This run uses the IHP SG13G2 PDK with a modified .lib file. The gates' delay, capacitance and power values were changed, so the results differ from those of the original IHP SG13G2. The other PDK files (.lef, .gds, wire RC) are unchanged.

--- src/rtl/clock_mode_ctrl.sv ---
// rtl/clock_mode_ctrl.sv - key debounce, display mode FSM, edit cursor and blink blanking
// Optional inactivity auto-return to clock mode: define AUTO_RETURN_EN.

module clock_mode_ctrl #(
    parameter int DEBOUNCE_MS   = 20,
    parameter int BLINK_HALF_MS = 250,
    parameter int TIMEOUT_MS    = 10000
) (
    input  logic       clk_1khz,
    input  logic       rst,
    input  logic       key_mode,
    input  logic       key_sel,
    input  logic       alarm_ring,
    output logic [1:0] mode,
    output logic [1:0] field,
    output logic       edit_en,
    output logic [7:0] blank,
    output logic       alarm_ack
);
    localparam int DB_W = $clog2(DEBOUNCE_MS + 1);
    localparam int BL_W = $clog2(BLINK_HALF_MS + 1);
    localparam logic [DB_W-1:0] DB_LAST = DB_W'(DEBOUNCE_MS - 1);
    localparam logic [BL_W-1:0] BL_LAST = BL_W'(BLINK_HALF_MS - 1);

    // bit 0 = mode key, bit 1 = select key
    logic [1:0]      key_raw;
    logic [1:0]      key_s1;
    logic [1:0]      key_s2;
    logic [1:0]      key_deb;
    logic [1:0]      key_deb_q;
    logic [1:0]      press;
    logic [DB_W-1:0] db_cnt [2];

    assign key_raw = {key_sel, key_mode};

    always_ff @(posedge clk_1khz) begin
        if (rst) begin
            key_s1    <= '0;
            key_s2    <= '0;
            key_deb   <= '0;
            key_deb_q <= '0;
            press     <= '0;
            db_cnt[0] <= '0;
            db_cnt[1] <= '0;
        end else begin
            key_s1    <= key_raw;
            key_s2    <= key_s1;
            key_deb_q <= key_deb;
            press     <= key_deb & ~key_deb_q;
            for (int i = 0; i < 2; i++) begin
                if (key_s2[i] == key_deb[i]) begin
                    db_cnt[i] <= '0;
                end else if (db_cnt[i] == DB_LAST) begin
                    key_deb[i] <= ~key_deb[i];
                    db_cnt[i]  <= '0;
                end else begin
                    db_cnt[i] <= db_cnt[i] + DB_W'(1);
                end
            end
        end
    end

    logic [BL_W-1:0] blink_cnt;
    logic            phase;
    logic            phase_nxt;

    assign phase_nxt = (blink_cnt == BL_LAST) ? ~phase : phase;

    always_ff @(posedge clk_1khz) begin
        if (rst) begin
            blink_cnt <= '0;
            phase     <= 1'b0;
        end else begin
            blink_cnt <= (blink_cnt == BL_LAST) ? '0 : blink_cnt + BL_W'(1);
            phase     <= phase_nxt;
        end
    end

    logic [1:0] mode_nxt;
    logic [1:0] field_nxt;
    logic       edit_en_nxt;
    logic [7:0] blank_nxt;
    logic       alarm_ack_nxt;
    logic       timeout;

`ifdef AUTO_RETURN_EN
    localparam int TO_W = $clog2(TIMEOUT_MS + 1);
    logic [TO_W-1:0] idle_cnt;

    assign timeout = (idle_cnt == TO_W'(TIMEOUT_MS - 1));

    // Only counts while an edit mode is held with no key activity
    always_ff @(posedge clk_1khz) begin
        if (rst || !mode_nxt[0] || (|press) || (mode_nxt != mode)) begin
            idle_cnt <= '0;
        end else begin
            idle_cnt <= idle_cnt + TO_W'(1);
        end
    end
`else
    // Edit modes are held until the next mode press
    assign timeout = (TIMEOUT_MS < 0);
`endif

    always_ff @(posedge clk_1khz) begin
        if (rst) begin
            mode      <= 2'd0;
            field     <= 2'd0;
            edit_en   <= 1'b0;
            blank     <= 8'h00;
            alarm_ack <= 1'b0;
        end else begin
            mode      <= mode_nxt;
            field     <= field_nxt;
            edit_en   <= edit_en_nxt;
            blank     <= blank_nxt;
            alarm_ack <= alarm_ack_nxt;
        end
    end

    // Ringing overrides everything; a mode press beats a same-cycle select press
    always_comb begin
        mode_nxt  = mode;
        field_nxt = field;
        if (alarm_ring) begin
            mode_nxt  = 2'd0;
            field_nxt = 2'd0;
        end else if (press[0]) begin
            mode_nxt  = mode + 2'd1;
            field_nxt = 2'd0;
        end else if (press[1] && mode[0]) begin
            field_nxt = (field == 2'd2) ? 2'd0 : field + 2'd1;
        end else if (timeout && mode[0]) begin
            mode_nxt  = 2'd0;
            field_nxt = 2'd0;
        end
    end

    always_comb begin
        blank_nxt     = 8'h00;
        edit_en_nxt   = mode_nxt[0] && !alarm_ring;
        alarm_ack_nxt = alarm_ring && (|press);
        if (alarm_ring) begin
            blank_nxt = phase_nxt ? 8'hFF : 8'h00;
        end else if (mode_nxt[0] && phase_nxt) begin
            blank_nxt = 8'h03 << {field_nxt, 1'b0};
        end
    end

endmodule

--- config.mk ---
export PLATFORM = ihp-sg13g2
export DESIGN_NAME = clock_mode_ctrl
export DESIGN_NICKNAME = d
export VERILOG_FILES = /design/src/rtl/clock_mode_ctrl.sv
export SDC_FILE = /design/constraint.sdc
export NUM_CORES = 1
export LEC_CHECK = 0
export ABC_AREA = 1
export BUFFER_PORTS_ARGS = -buffer_cell sg13g2_buf_2
export CORE_UTILIZATION = 57
export DETAILED_ROUTE_END_ITERATION = 12
export LIB_FILES = /design/modified/sg13g2_stdcell_typ_1p20V_25C.lib
export PLACE_DENSITY = 0.83
export REMOVE_ABC_BUFFERS = 1
export SETUP_SLACK_MARGIN = 0.3
export SLEW_MARGIN = 20
export SYNTH_ARGS = -nofsm -noshare
export SYNTH_HDL_FRONTEND = slang
export SYNTH_SLANG_ARGS = --single-unit
--- constraint.sdc ---
create_clock -name clk_1khz -period 1.52 [get_ports clk_1khz]
set_clock_uncertainty 0.15 [all_clocks]
set_input_delay 0.152 -clock clk_1khz [delete_from_list [all_inputs] [get_ports clk_1khz]]
set_output_delay 0.152 -clock clk_1khz [all_outputs]
set_load 0.01 [all_outputs]
--- ihp-sg13g2_excerpts/config.mk ---
# Excerpt of ihp-sg13g2/config.mk
# The design's config.mk overrides what is set with ?=.
export DONT_USE_CELLS += \
sg13g2_lgcp_1 \
sg13g2_sighold \
sg13g2_slgcp_1 \
sg13g2_dfrbp_2
export CORE_MARGIN ?= 17.5
export PLACE_DENSITY ?= 0.65
export MIN_ROUTING_LAYER    ?= Metal2
export MAX_ROUTING_LAYER    ?= Metal5
--- ihp-sg13g2_excerpts/tech.lef ---
# Excerpt of ihp-sg13g2/lef/sg13g2_tech.lef
LAYER Metal2
  TYPE ROUTING ;
  DIRECTION VERTICAL ;
  PITCH 0.48 ;
  WIDTH 0.20 ;
END Metal2
LAYER Metal3
  TYPE ROUTING ;
  DIRECTION HORIZONTAL ;
  PITCH 0.42 ;
  WIDTH 0.20 ;
END Metal3
LAYER Metal4
  TYPE ROUTING ;
  DIRECTION VERTICAL ;
  PITCH 0.48 ;
  WIDTH 0.20 ;
END Metal4
LAYER Metal5
  TYPE ROUTING ;
  DIRECTION HORIZONTAL ;
  PITCH 0.42 ;
  WIDTH 0.20 ;
END Metal5
# Excerpt of ihp-sg13g2/lef/sg13g2_stdcell.lef
SITE CoreSite
  CLASS CORE ;
  SIZE 0.48 BY 3.78 ;
END CoreSite
--- ihp-sg13g2_excerpts/setRC.tcl ---
# Excerpt of ihp-sg13g2/setRC.tcl
# Resistance in kohm and capacitance in pF, per um of wire. Final timing uses extracted values instead.
set_layer_rc -layer Metal2 -resistance 2.53519E-03 -capacitance 1.69121E-04
set_layer_rc -layer Metal3 -resistance 1.54329E-03 -capacitance 1.82832E-04
set_layer_rc -layer Metal4 -resistance 6.31424E-04 -capacitance 1.66454E-04
set_layer_rc -layer Metal5 -resistance 6.84051E-04 -capacitance 8.57431E-05
set_wire_rc -signal -resistance 2.07259E-03 -capacitance 1.73072E-04
set_wire_rc -clock -resistance 2.48603E-03 -capacitance 1.44812E-04
--- ihp-sg13g2_excerpts/modified/cells.lib ---
/* modified .lib: these are not the original PDK's values */
/* Excerpt of the modified library that the flow read. Cells: for some kinds of gate, the type with
   the most total area after synthesis of run 1. Some cells of the worst setup path after layout of
   run 1 are included. Some of that path's arcs have their delay table, with only the index points
   near the path's slews and loads. Further tables are examples, with their first few index points
   only. Everything else is left out. */
/* /design/modified/sg13g2_stdcell_typ_1p20V_25C.lib (modified) */
library (sg13g2_stdcell_typ_1p20V_25C) {
  delay_model : table_lookup;
  capacitive_load_unit (1,pf);
  leakage_power_unit : "1pW";
  time_unit : "1ns";
  voltage_unit : "1V";
  input_threshold_pct_fall : 50;
  input_threshold_pct_rise : 50;
  nom_voltage : 1.2;
  output_threshold_pct_fall : 50;
  output_threshold_pct_rise : 50;
  slew_lower_threshold_pct_fall : 20;
  slew_lower_threshold_pct_rise : 20;
  slew_upper_threshold_pct_fall : 80;
  slew_upper_threshold_pct_rise : 80;
  power_lut_template (POWER_7x7ds1) {
    variable_1 : input_transition_time;
    variable_2 : total_output_net_capacitance;
  }
  lu_table_template (TIMING_DELAY_7x7ds1) {
    variable_1 : input_net_transition;
    variable_2 : total_output_net_capacitance;
  }
  power_lut_template (passive_POWER_7x1ds1) {
    variable_1 : input_transition_time;
  }
  cell (sg13g2_a21oi_1) {
    area : 9.072;
    cell_leakage_power : 185.453;
    pin (Y) {
      direction : "output";
      function : "!((A1*A2)+B1)";
      max_capacitance : 0.3;
      timing () {
        related_pin : "A1";
        timing_sense : negative_unate;
        timing_type : combinational;
        cell_rise (TIMING_DELAY_7x7ds1) {
          index_1 ("0.0186, 0.0966");
          index_2 ("0.001, 0.0234, 0.039");
          values ( \
            "0.0431574, 0.164407, 0.247237", \
            "0.066836, 0.194269, 0.277489" \
          );
        }
      }
    }
    pin (A1) {
      direction : "input";
      capacitance : 0.0037674;
    }
    pin (A2) {
      direction : "input";
      capacitance : 0.00381186;
    }
    pin (B1) {
      direction : "input";
      capacitance : 0.00359786;
    }
  }
  cell (sg13g2_and3_1) {
    area : 12.7008;
    cell_leakage_power : 290.391;
    pin (X) {
      direction : "output";
      function : "(A*B*C)";
      max_capacitance : 0.3;
      timing () {
        related_pin : "A";
        timing_sense : positive_unate;
        timing_type : combinational;
        cell_rise (TIMING_DELAY_7x7ds1) {
          index_1 ("0.0186, 0.0966, 0.174");
          index_2 ("0.001, 0.0234, 0.039");
          values ( \
            "0.129457, 0.238332, 0.301638", \
            "0.175248, 0.284858, 0.348579", \
            "0.208583, 0.320403, 0.384156" \
          );
        }
      }
    }
    pin (A) {
      direction : "input";
      capacitance : 0.00240893;
    }
    pin (B) {
      direction : "input";
      capacitance : 0.00238869;
    }
    pin (C) {
      direction : "input";
      capacitance : 0.00239636;
    }
  }
  cell (sg13g2_buf_1) {
    area : 7.2576;
    cell_leakage_power : 161.063;
    pin (X) {
      direction : "output";
      function : "A";
      max_capacitance : 0.3;
      timing () {
        related_pin : "A";
        timing_sense : positive_unate;
        timing_type : combinational;
        cell_rise (TIMING_DELAY_7x7ds1) {
          index_1 ("0.0186, 0.0966, 0.174");
          index_2 ("0.001, 0.0234, 0.039");
          values ( \
            "0.0685872, 0.159135, 0.21927", \
            "0.114505, 0.205935, 0.266167", \
            "0.143227, 0.235675, 0.295793" \
          );
        }
      }
    }
    pin (A) {
      direction : "input";
      capacitance : 0.00190125;
    }
  }
  cell (sg13g2_dfrbpq_1) {
    area : 48.9888;
    cell_leakage_power : 699.407;
    pin (Q) {
      direction : "output";
      function : "IQ";
      max_capacitance : 0.3;
    }
    pin (CLK) {
      direction : "input";
      capacitance : 0.00232653;
      internal_power () {
        rise_power (passive_POWER_7x1ds1) {
          index_1 ("0.0186, 0.0966");
          values ( \
            "0.00883744, 0.0085284" \
          );
        }
      }
    }
    pin (D) {
      direction : "input";
      capacitance : 0.00119248;
    }
    pin (RESET_B) {
      direction : "input";
      capacitance : 0.00427279;
    }
    ff (IQ,IQN) {
      clear : "RESET_B'";
      clocked_on : "CLK";
      next_state : "D";
    }
  }
  cell (sg13g2_dfrbpq_2) {
    area : 50.8032;
    pin (Q) {
      direction : "output";
      function : "IQ";
      max_capacitance : 0.6;
      timing () {
        related_pin : "CLK";
        timing_sense : non_unate;
        timing_type : rising_edge;
        cell_rise (TIMING_DELAY_7x7ds1) {
          index_1 ("0.0186, 0.0966");
          index_2 ("0.001, 0.0468");
          values ( \
            "0.211024, 0.301449", \
            "0.258335, 0.348749" \
          );
        }
      }
    }
    pin (CLK) {
      direction : "input";
      capacitance : 0.00233441;
    }
    pin (D) {
      direction : "input";
      capacitance : 0.00119556;
    }
    pin (RESET_B) {
      direction : "input";
      capacitance : 0.0043098;
    }
    ff (IQ,IQN) {
      clear : "RESET_B'";
      clocked_on : "CLK";
      next_state : "D";
    }
  }
  cell (sg13g2_inv_1) {
    area : 5.4432;
    cell_leakage_power : 68.6735;
    pin (Y) {
      direction : "output";
      function : "!(A)";
      max_capacitance : 0.3;
      timing () {
        related_pin : "A";
        timing_sense : negative_unate;
        timing_type : combinational;
        cell_rise (TIMING_DELAY_7x7ds1) {
          index_1 ("0.0186, 0.0966");
          index_2 ("0.001, 0.0234");
          values ( \
            "0.0222099, 0.0916887", \
            "0.0430201, 0.137569" \
          );
        }
      }
      internal_power () {
        related_pin : "A";
        rise_power (POWER_7x7ds1) {
          index_1 ("0.0186, 0.0966");
          index_2 ("0.001, 0.0234");
          values ( \
            "0.00101731, 0.0013082", \
            "0.00101701, 0.00114627" \
          );
        }
      }
    }
    pin (A) {
      direction : "input";
      capacitance : 0.00275275;
    }
  }
  cell (sg13g2_nand3_1) {
    area : 9.072;
    cell_leakage_power : 147.342;
    pin (Y) {
      direction : "output";
      function : "!(A*B*C)";
      max_capacitance : 0.3;
      timing () {
        related_pin : "C";
        timing_sense : negative_unate;
        timing_type : combinational;
        cell_fall (TIMING_DELAY_7x7ds1) {
          index_1 ("0.0186, 0.0966, 0.174");
          index_2 ("0.001, 0.0234");
          values ( \
            "0.0657238, 0.22139", \
            "0.0953268, 0.257327", \
            "0.114872, 0.28771" \
          );
        }
      }
    }
    pin (A) {
      direction : "input";
      capacitance : 0.00362851;
    }
    pin (B) {
      direction : "input";
      capacitance : 0.00379196;
    }
    pin (C) {
      direction : "input";
      capacitance : 0.00375375;
    }
  }
  cell (sg13g2_nor2_1) {
    area : 7.2576;
    cell_leakage_power : 92.8743;
    pin (Y) {
      direction : "output";
      function : "!(A+B)";
      max_capacitance : 0.3;
      timing () {
        related_pin : "B";
        timing_sense : negative_unate;
        timing_type : combinational;
        cell_fall (TIMING_DELAY_7x7ds1) {
          index_1 ("0.0186, 0.0966");
          index_2 ("0.001, 0.0234");
          values ( \
            "0.0197448, 0.0663665", \
            "0.0388768, 0.107803" \
          );
        }
      }
      internal_power () {
        related_pin : "B";
        rise_power (POWER_7x7ds1) {
          index_1 ("0.0186, 0.0966, 0.174");
          index_2 ("0.001, 0.0234");
          values ( \
            "0.00218997, 0.00259958", \
            "0.00210819, 0.00235125", \
            "0.00225926, 0.00232957" \
          );
        }
      }
    }
    pin (A) {
      direction : "input";
      capacitance : 0.00249336;
    }
    pin (B) {
      direction : "input";
      capacitance : 0.00239363;
    }
  }
  cell (sg13g2_nor3_2) {
    area : 16.3296;
    pin (Y) {
      direction : "output";
      function : "!(A+B+C)";
      max_capacitance : 0.6;
      timing () {
        related_pin : "C";
        timing_sense : negative_unate;
        timing_type : combinational;
        cell_rise (TIMING_DELAY_7x7ds1) {
          index_1 ("0.0186, 0.0966, 0.174");
          index_2 ("0.001, 0.0468, 0.078");
          values ( \
            "0.0416681, 0.228173, 0.351683", \
            "0.0625747, 0.254555, 0.37871", \
            "0.075412, 0.282103, 0.406207" \
          );
        }
      }
    }
    pin (A) {
      direction : "input";
      capacitance : 0.00472295;
    }
    pin (B) {
      direction : "input";
      capacitance : 0.00471648;
    }
    pin (C) {
      direction : "input";
      capacitance : 0.00456892;
    }
  }
  cell (sg13g2_o21ai_1) {
    area : 9.072;
    cell_leakage_power : 143.103;
    pin (Y) {
      direction : "output";
      function : "!((A1+A2)*B1)";
      max_capacitance : 0.3;
      timing () {
        related_pin : "A1";
        timing_sense : negative_unate;
        timing_type : combinational;
        cell_rise (TIMING_DELAY_7x7ds1) {
          index_1 ("0.0186, 0.0966, 0.174");
          index_2 ("0.001, 0.0234");
          values ( \
            "0.0935781, 0.313078", \
            "0.133488, 0.358445", \
            "0.159438, 0.397271" \
          );
        }
      }
    }
    pin (A1) {
      direction : "input";
      capacitance : 0.0032704;
    }
    pin (A2) {
      direction : "input";
      capacitance : 0.00324038;
    }
    pin (B1) {
      direction : "input";
      capacitance : 0.00311334;
    }
  }
  cell (sg13g2_tiehi) {
    area : 7.2576;
    cell_leakage_power : 108.584;
    pin (L_HI) {
      direction : "output";
      function : "1";
    }
  }
  cell (sg13g2_xnor2_1) {
    area : 14.5152;
    cell_leakage_power : 323.313;
    pin (Y) {
      direction : "output";
      function : "!(A^B)";
      max_capacitance : 0.3;
      timing () {
        related_pin : "A";
        timing_sense : non_unate;
        timing_type : combinational;
        cell_rise (TIMING_DELAY_7x7ds1) {
          index_1 ("0.0186, 0.0966");
          index_2 ("0.001, 0.0234, 0.039");
          values ( \
            "0.0478686, 0.164045, 0.243185", \
            "0.0721053, 0.192353, 0.271814" \
          );
        }
      }
    }
    pin (A) {
      direction : "input";
      capacitance : 0.00562179;
    }
    pin (B) {
      direction : "input";
      capacitance : 0.00508831;
    }
  }
}
(results with the modified .lib)
# Cells and area after synthesis of run 1, for the excerpt's cell types
synth_cell_usage:
  columns: ["cell_type", "n", "area_um2"]
  rows:
  - ["dfrbpq_1", 38, 1861.6]
  - ["nor2_1", 46, 333.8]
  - ["inv_1", 30, 163.3]
  - ["nand3_1", 5, 45.4]
  - ["buf_1", 6, 43.5]
  - ["a21oi_1", 4, 36.3]
  - ["nor3_2", 2, 32.7]
  - ["xnor2_1", 2, 29.0]
  - ["and3_1", 1, 12.7]
  - ["o21ai_1", 1, 9.1]
  - ["tiehi", 1, 7.3]
  - ["other types (11)", 60, 566.1]
  - ["all cells", 196, 3140.7]

# Slew, load and delay along the final worst setup path of run 1
# Loads are pin plus wire capacitance. Wire resistance can move a delay away from a plain table lookup.
layout_path_start:
  kind: "reg-to-reg"
  launch_clock_arrival_ns: 0.3062
layout_path_arcs:
  columns: ["cell_type", "pins", "edges", "wire_delay_in_ns", "input_slew_ns", "output_load_pF", "cell_delay_ns"]
  rows:
  - ["dfrbpq_2", "CLK to Q", "rise to rise", 0.0000, 0.0526, 0.0171, 0.2634]
  - ["nand3_1", "B to Y", "rise to fall", 0.0002, 0.0599, 0.0090, 0.1342]
  - ["nor2_2", "A to Y", "fall to rise", 0.0000, 0.1137, 0.0189, 0.1139]
  - ["nand3_1", "C to Y", "rise to fall", 0.0001, 0.0896, 0.0109, 0.1640]
  - ["nor2_1", "B to Y", "fall to rise", 0.0001, 0.1290, 0.0081, 0.1007]
  - ["nor2_1", "B to Y", "rise to fall", 0.0000, 0.0880, 0.0059, 0.0512]
  - ["nor3_2", "C to Y", "fall to rise", 0.0000, 0.0335, 0.0024, 0.0512]
layout_capture:
  t_arrival_ns: 1.1853
  t_required_ns: 1.5245
  setup_slack_ns: 0.3391

(results with the modified .lib)
==> reports/metrics.yaml, run 1 <==
crit_path_start_kind: "flop"
grt_pass1_vias: 1275
ys_types: 22
numCtsBuffers: 9
max_freq_mhz: 847
finalSetupViolations: 0
place_area_mm2: 0.00354
numPortBuffers: 18
whs_ns: 0.00754
vias: 1297
dp_cells: 247
num_antenna_cells: 0
vdd_drop_max_v: 0.00368
path_clk_slew_ns: 0.05
final_common_cell: "nor2_1"
drc: 0
rsz0062_at_grt: "true"
design_area_mm2: 0.00387
clk_path_buf_depth: 2
syn_area_per_cell_um2: 16.0
final_hold_viol_count: 0
drv_slew: 0
antenna_left: 0
routedWlPerCell_um: 15.9
clk_latency_ns: 0.31
status: "finished clean"
mappedNetlistArea_mm2: 0.00314
grt_usage_pct: 5.47
max_cap_violations: 0
period_minus_slack_ns: 1.18
arrival_ns: 1.19
gp_congestion: 0.483
final_layout_size_suffix_gt1_share_pct: 21.1
worst_slew_pin_slew_ns: 0.312
die_area_mm2: 0.0119
die_y_um: 109
pwr_density_cell_mw_per_mm2: 407
core_area_mm2: 0.00531
worst_hold_path_type: "input port to flop"
ys_ff_latch: 38
slew_headroom_pct: 87.5
critPathMaxFanout: 5
ys_seq_area_share_pct: 59.3
critPathRequiredTime_ns: 1.52
cts_tree: "done"
worstSetupPathType: "flop to flop"
final_cells: 270
viasPerCell: 4.80
htree_levels: 3
power_uw: 1570
cts-root-buf: "buf_4"
syn_inst: 196
start_util_pct: 59.2
ys_warn_count: 1
dpl.hpwl_mm: 3.04
drt-initial-drc-count: 72
antenna_found_initial: 0
period_share_pct: 77.7
ys.flop_type: "dfrbpq_1"
die_w_um: 109
grt_pass1_wl_mm: 7.11
nWellTaps: 0
final_cell_mix: "nor2_1, tiehi, inv_1, nor3_1, dfrbpq_1"
drt-total-wl_mm: 4.28
nets: 275
ios: 19
num_rows: 19
numClockSinks: 38
grt_overflow: 0
drv_fanout: 0
endpoint_kind: "flop"
area_delta_synth_final_pct: 23.1
tns_ns: 0
cellLeakagePower_uw: 0.186
grt_max_degree: 9
drt_pre_antenna_iters: 4
==> power by group <==
group / internal [µW] / switching, µW / total [µW]
Clock: 245 / 188 / 433
Sequential: 1090 / 4.51 / 1090
Combinational: 21.2 / 26.5 / 47.8
==> per-layer routing <==
layer | up-vias | global-route usage [%] | part of all wire (%) | wire (µm)
Metal4 | 0 | 0 | 1.9 | 81
Metal5 | - | 0 | 0 | 0
Metal1 | 744 | - | - | -
Metal2 | 531 | 15.5 | 59 | 2530
Metal3 | 22 | 7.46 | 39 | 1670
==> kinds of logic after synthesis <==
family	Yosys count	synth area share [%]
xor+xnor	4	1.85
buf+inv	40	7.57
other cells	1	0.231
simple gates	108	29.6
compound gates	5	1.44
flops	38	59.3
==> through the flow <==
stage	util [%]	setup WS, ns
final	72.8	0.339
after detailed placement	66.7	0.344
after floorplan	-	0.355
after global routing	72.8	0.244
after global placement	66.7	0.377
after CTS	71.1	0.315
==> flip-flops by register name (all words and copies together), names as in the netlist <==
signal and cells:
key_s2 2, blank 4, key_s1 2, key_deb 2, key_deb_q 2, phase 1
db_cnt 10, blink_cnt 8, press 2, field 2, alarm_ack 1, mode 2
==> synth_stat cells (2+ instances only) <==
master | n | area share, %
nand2_2 | 2 | 0.69
nor3_1 | 29 | 8.4
nor3_2 | 2 | 1.0
xnor2_1 | 2 | 0.92
xor2_1 | 2 | 0.92
dfrbpq_1 | 38 | 59
nor2b_1 | 7 | 2.0
nor2b_2 | 3 | 1.2
a21oi_1 | 4 | 1.2
nand3_1 | 5 | 1.4
buf_1 | 6 | 1.4
nand2_1 | 6 | 1.4
inv_2 | 3 | 0.69
nor2_1 | 46 | 11
nor2_2 | 3 | 1.0
nor4_1 | 3 | 1.0
inv_1 | 30 | 5.2
==> final cells by class <==
class | count | area (µm²)
Clock buffer | 11 | 149
Multi-Input combinational cell | 117 | 1060
Timing Repair Buffer | 33 | 318
Inverter | 33 | 187
Tie cell | 38 | 276
Sequential cell | 38 | 1880
Fill cell | 223 | 1440
==> critical path: stages, from the launching register on <==
cell and delay, ns:
dfrbpq_2 0.26, nand3_1 0.13, nor2_2 0.11, nand3_1 0.16, nor2_1 0.10, nor2_1 0.05, nor3_2 0.05
==> path summary, 6_finish.rpt <==
kind                startpoint      endpoint  slack, ns  cells after the start
hold / removal             rst      blank[3]      0.008                      3
hold reg to reg   key_deb_q[1]      press[1]       0.14                      1
setup reg to reg  blink_cnt[0]  blink_cnt[7]       0.34                      6
setup / recovery  blink_cnt[0]  blink_cnt[7]       0.34                      6
==> repair_timing <==
| action | in CTS | in global routing |
|---|---|---|
| endpoints found under the hold margin | 7 | 0 |
| pin swaps | 0 | 4 |
| setup buffers | 0 | 7 |
| hold buffers | 5 | 0 |
| setup endpoints to repair | 1 | 15 |
| cloned | 0 | 0 |
| gates resized for setup | 1 | 14 |
Note: power is estimated with default switching activity, not from simulation.
==> inputs of run 2 (changes only) <==
==> constraint.sdc (replaced) <==
create_clock -name clk_1khz -period 1.15 [get_ports clk_1khz]
set_clock_uncertainty 0.15 [all_clocks]
set_input_delay 0.115 -clock clk_1khz [delete_from_list [all_inputs] [get_ports clk_1khz]]
set_output_delay 0.115 -clock clk_1khz [all_outputs]
set_load 0.01 [all_outputs]
(results with the modified .lib)
==> reports/metrics.yaml, run 2 (synthesis results as in run 1) <==
nets: 312  # +13%
vdd_drop_max_v: 0.00387  # +5.3%
num_antenna_cells: 0  # unchanged
gp_congestion: 0.485  # +0.39%
violations: "hold timing, setup timing"
grt_overflow: 0  # unchanged
num_rows: 19  # unchanged
multi_input_area_mm2: 0.00127  # +20%
largestRegisters: "db_cnt (10), blink_cnt (8), blank (4)"
critPathMaxFanout: 5  # unchanged
drv_fanout: 0  # unchanged
grt_pass1_wl_mm: 8.16  # +15%
drc: 0  # unchanged
whs_ns: -0.108  # -0.115 ns
drv_slew: 0  # unchanged
place_area_mm2: 0.00361  # +1.9%
antenna_left: 0  # unchanged
worst_hold_path_type: "input port to flop"
cts_hold_buf: 2  # -3
grt_usage_pct: 6.17  # +0.70 points
die_y_um: 109  # unchanged
rrSetupSlack_ns: -0.12  # -0.46 ns
n_fill_cell: 164  # -26%
drt-total-wl_mm: 6.82  # +59%
drt-initial-drc-count: 79  # +9.7%
top_register: "db_cnt"
crit_path_end: "blank[6]"
cts_tree: "done"
die_area_mm2: 0.0119  # unchanged
finalSetupViolations: 11  # +11
design_area_mm2: 0.00452  # +17%
worstSetupPathType: "flop to flop"
endpoint_kind: "flop"
period_minus_slack_ns: 1.27  # +0.0879 ns
drt_pre_antenna_iters: 4  # unchanged
arrival_ns: 1.28  # +0.09 ns
area_delta_synth_final_pct: 44.0
start_util_pct: 59.2  # unchanged
cts-root-buf: "buf_4"
max_freq_mhz: 788  # -6.9%
pwr_density_cell_mw_per_mm2: 467  # +15%
ios: 19  # unchanged
final_hold_viol_count: 10  # +10
antenna_found_initial: 0  # unchanged
crit_path_start: "blink_cnt[4]"
nWellTaps: 0  # unchanged
slew_headroom_pct: 90.2  # +2.7 points
rsz0062_at_grt: "true"
viasPerCell: 5.32  # +11%
clk_latency_ns: 0.32  # about the same
routedWlPerCell_um: 22.2  # +40%
largest_reg_flops: 10  # unchanged
reg2reg_from: "blink_cnt[4]"
clk_path_buf_depth: 2  # unchanged
vias: 1633  # +26%
numPortBuffers: 18  # unchanged
crit_path_start_kind: "flop"
cellLeakagePower_uw: 0.135  # -28%
ff2ff_path_depth: 7  # +1
max_cap_violations: 0  # unchanged
htree_levels: 3  # unchanged
grt_max_degree: 9  # unchanged
core_area_mm2: 0.00531  # unchanged
grt_pass1_vias: 1448  # +14%
utilization_pct: 85.2  # +12 points
numCtsBuffers: 9  # unchanged
status: "finished with violations"
setup_ws_ns: -0.119  # -0.458 ns
r2r-end: "blank[6]"
period_share_pct: 110  # +33 points
path_clk_slew_ns: 0.05  # about the same
die_w_um: 109  # unchanged
final_layout_size_suffix_gt1_share_pct: 40.4  # +19 points
numClockSinks: 38  # unchanged
critPathRequiredTime_ns: 1.16  # -0.36 ns
worst_slew_pin_slew_ns: 0.245  # -0.0675 ns
final_cell_mix: "tiehi, buf_1, nor2_1"
dpl.hpwl_mm: 3.21  # +5.5%
ff_latch_area_mm2: 0.00189  # +0.58%
==> run 2: cell count changes in the layout (fill, tap and decap cells not counted), sizes merged <==
cell         delta
buf            +40
dlygate4sd3     -3
==> run 2: cell type report <==
cell class	instances	area share, %
Sequential cell	38	41.8
Clock buffer	11	3.29
Tie cell	38	6.10
Timing Repair Buffer	70	16.0
Inverter	33	4.77
Multi-Input combinational cell	117	28.0
==> run 2: power by group <==
part | switching [µW] | internal (µW) | total, µW
sequential | 6.52 | 1440 | 1450
clock | 261 | 324 | 585
combinational | 49.6 | 30.5 | 80.2
total | 317 | 1790 | 2110
==> run 2: worst min-delay path by stage <==
stage / end / cells past startpoint / startpoint / slack [ns]
finish: mode[1] / 2 / alarm_ring / -0.11
global route: mode[1] / 2 / alarm_ring / -0.14
CTS: mode[1] / 2 / alarm_ring / -0.15
detailed placement: press[1] / 1 / key_deb_q[1] / 0.13
global placement: press[0] / 1 / key_deb_q[0] / 0.13
floorplan: key_s1[0] / 1 / rst / 0.02
==> run 2: timing repair <==
item,in CTS,in global routing
hold endpoints to repair,16,11
setup endpoints to repair,43,44
gates cloned,0,0
gates resized for setup,39,52
setup buffers,22,16
pin swaps,17,23
==> run 2: critical path: stages, from the launching register on <==
cell	delay, ns
dfrbpq_1	0.26
nor2b_2	0.12
nand2_2	0.09
nor2_2	0.10
xnor2_1	0.16
nor3_2	0.13
nor2_1	0.06
nor2_1	0.05
==> run 2: through the flow <==
step / TNS, ns / setup WS (ns) / cells / hold WS [ns] / total power [µW]
6_report: -0.722 / -0.119 / 307 / -0.108 / 2110
5_1_grt: -1.75 / -0.174 / 307 / -0.138 / 2180
4_1_cts: 0 / 0.0157 / 291 / -0.153 / 2090
3_5_place_dp: -0.0345 / -0.0233 / 256 / 0.128 / 1510
3_3_place_gp: 0 / 0.0292 / 256 / 0.125 / 1510
2_1_floorplan: -0.0151 / -0.0151 / 226 / 0.0241 / 1490
==> run 2: routing by layer <==
layer / track usage [%] / up-vias / wire [µm]
Metal1: - / 826 / -
Metal2: 17.4 / 752 / 3930
Metal3: 8.35 / 55 / 2570
Metal5: 0 / - / 0
Metal4: 0.282 / 0 / 317
==> inputs of run 3 (changes only) <==
--- a/config.mk
+++ b/config.mk
@@ -5,7 +5,6 @@
 export SDC_FILE = /design/constraint.sdc
 export NUM_CORES = 1
 export LEC_CHECK = 0
-export ABC_AREA = 1
 export BUFFER_PORTS_ARGS = -buffer_cell sg13g2_buf_2
 export CORE_UTILIZATION = 57
 export DETAILED_ROUTE_END_ITERATION = 12
(results with the modified .lib)
==> reports/metrics.yaml, run 3 <==
die_y_um: 109  # -0.27%
reg2reg_from: "blink_cnt[0]"
tns_ns: -0.348  # +0.374 ns
seqPwrFrac_pct: 66.8  # -1.7 points
drt_pre_antenna_iters: 4  # unchanged
rrSetupSlack_ns: -0.1  # +0.02 ns
syn_inst: 172  # -12%
ys.flop_type: "dfrbpq_1"
final_cell_mix: "tiehi, buf_1, buf_2"
num_antenna_cells: 0  # unchanged
worst_hold_path_type: "input port to flop"
slew_headroom_pct: 90.8  # +0.56 points
clk_latency_ns: 0.32  # about the same
numPortBuffers: 18  # unchanged
period_share_pct: 109  # -1.7 points
syn_area_per_cell_um2: 18.1  # +13%
cts_tree: "done"
final_common_cell: "tiehi"
final_hold_viol_count: 6  # -4
grt_pass1_wl_mm: 9.39  # +15%
internal_power_uw: 1830  # +2.0%
grt_pass1_vias: 1513  # +4.5%
synth_top_area_share_pct: 59.8  # +0.48 points
p_sw_share_pct: 16.4  # +1.4 points
pwr-share-comb_pct: 5.5  # +1.7 points
worst_slew_pin_slew_ns: 0.231  # -0.0140 ns
area_delta_synth_final_pct: 48.6
path_clk_slew_ns: 0.06  # about the same
vias: 1671  # +2.3%
r2r-end: "blink_cnt[6]"
largest_reg_flops: 10  # unchanged
mappedNetlistArea_mm2: 0.00312  # -0.81%
crit_path_start_kind: "flop"
max_freq_mhz: 800  # +1.5%
drt-total-wl_mm: 7.10  # +4.0%
final_layout_size_suffix_gt1_share_pct: 37.2  # -3.2 points
synthTopCellsByCount: "dfrbpq_1, nor2_1, a21oi_1, nor3_1, nand2_1"
critPathRequiredTime_ns: 1.17  # about the same
synth.most_common_cell: "dfrbpq_1"
whs_ns: -0.127  # -0.0192 ns
viasPerCell: 5.86  # +10%
ys_types: 22  # unchanged
power_frac_clock_pct: 27.6  # about the same
violations: "hold timing, setup timing"
setup_ws_ns: -0.0997  # +0.0190 ns
worstSetupPathType: "flop to flop"
synth_area_leaders: "dfrbpq_1, nor2_1, a21oi_1"
ys_seq_area_share_pct: 59.8  # +0.48 points
cts-root-buf: "buf_4"
crit_path_end: "blink_cnt[6]"
pwr_density_cell_mw_per_mm2: 473  # +1.4%
drv_fanout: 0  # unchanged
routedWlPerCell_um: 24.9  # +12%
final_cells: 285  # -7.2%
htree_levels: 3  # unchanged
clk_path_buf_depth: 2  # unchanged
endpoint_kind: "flop"
arrival_ns: 1.27  # about the same
numClockSinks: 38  # unchanged
grt_overflow: 0  # unchanged
largestRegisters: "db_cnt (10), blink_cnt (8), blank (4)"
nets: 290  # -7.1%
cellLeakagePower_uw: 0.128  # -5.3%
drt-initial-drc-count: 91  # +15%
top_register: "db_cnt"
period_minus_slack_ns: 1.25  # -0.0190 ns
die_w_um: 109  # -0.27%
grt_max_degree: 9  # unchanged
start_util_pct: 59.1  # -0.095 points
drv_slew: 0  # unchanged
antenna_left: 0  # unchanged
antenna_found_initial: 0  # unchanged
dp_cells: 248  # -3.1%
status: "finished with violations"
num_rows: 19  # unchanged
max_cap_violations: 0  # unchanged
cts_hold_buf: 2  # unchanged
numCtsBuffers: 9  # unchanged
nWellTaps: 0  # unchanged
rsz0062_at_grt: "true"
finalSetupViolations: 7  # -4
power.net_switching_uw: 360  # +14%
ys_ff_latch: 38  # unchanged
dpl.hpwl_mm: 3.33  # +3.9%
drc: 0  # unchanged
n_fill_cell: 160  # -2.4%
ios: 19  # unchanged
crit_path_start: "blink_cnt[0]"
core_area_mm2: 0.00527  # -0.65%
utilization_pct: 87.8  # +2.6 points
grt_usage_pct: 7.25  # +1.1 points
ys_warn_count: 1  # unchanged
vdd_drop_max_v: 0.00382  # -1.3%
ff2ff_path_depth: 6  # -1
post-synth-top-area-cell: "dfrbpq_1"
gp_congestion: 0.485  # -0.14%
die_area_mm2: 0.0119  # -0.55%
critPathMaxFanout: 4  # -1
-- run 3: cell types whose count changed in the layout (fill, tap and decap cells not counted), sizes merged, moves of 6 or more --
cell	previous run	this run
a21oi	4	15
nor3	31	12
inv	33	7
xnor2	2	9
nand2b	0	6
nor2	49	20
-- run 3: cell families after synthesis --
| kind of cell | share of synthesized area, % |
|---|---|
| other | 0.233 |
| xor gates and xnor gates | 7.45 |
| AOI/OAI and AO/OA | 6.12 |
| buffers and inverters | 3.84 |
| DFF | 59.8 |
| and+or+nand+nor | 22.6 |
-- run 3: metal layers --
metal	wire, µm	global-route usage [%]	vias up
Metal5	0	0	-
Metal4	656	1.01	0
Metal3	2320	8.76	112
Metal2	4120	21.1	764
Metal1	-	-	795
-- run 3: metrics by stage --
stage	total power [µW]	setup slack (ns)	cell area (µm²)
2_1_floorplan	1520	-0.150	3300
3_3_place_gp	1560	-0.0234	3690
3_5_place_dp	1560	-0.0303	3690
4_1_cts	2150	-0.00471	4350
5_1_grt	2270	-0.210	4630
6_report	2190	-0.0997	4630
-- run 3: power by group through the flow --
| stage | registers (µW) | clock network (µW) | logic (µW) |
|---|---|---|---|
| floorplan | 1480 | 0 | 38.8 |
| global placement | 1480 | 0 | 76.7 |
| detailed placement | 1480 | 0 | 79.5 |
| CTS | 1460 | 593 | 96.6 |
| global route | 1460 | 672 | 133 |
| finish | 1460 | 605 | 121 |
-- run 3: area by class of cell --
type	count	area [µm²]	share of cell area (%)
clock buffers	11	149	3.21
inverters	7	39.9	0.862
multi-input cells	117	1290	27.9
flip-flops and latches	38	1900	41.0
tie cells	38	276	5.96
repair buffers	74	974	21.0
-- run 3: what timing repair did --
item	CTS	global route
hold endpoints to repair	10	8
setup buffers	17	7
gates resized for setup	62	35
pin swaps	28	18
setup endpoints to repair	42	46
-- run 3: worst min path at each step --
stage / start / to / slack, ns / depth (start not counted)
3_3_place_gp: key_deb_q[0] / press[0] / 0.12 / 1
5_1_grt: rst / key_deb[1] / -0.13 / 2
3_5_place_dp: key_deb_q[0] / press[0] / 0.12 / 1
6_report: rst / key_deb[1] / -0.13 / 2
4_1_cts: rst / key_deb[1] / -0.14 / 2
2_1_floorplan: rst / key_s1[0] / 0.02 / 1
-- run 3: critical path, cell delays in order (launching register included) --
cell and delay (ns):
dfrbpq_2 0.27, buf_1 0.13, buf_8 0.12, nand4_1 0.14
buf_2 0.17, nand3_1 0.06, a21oi_1 0.06
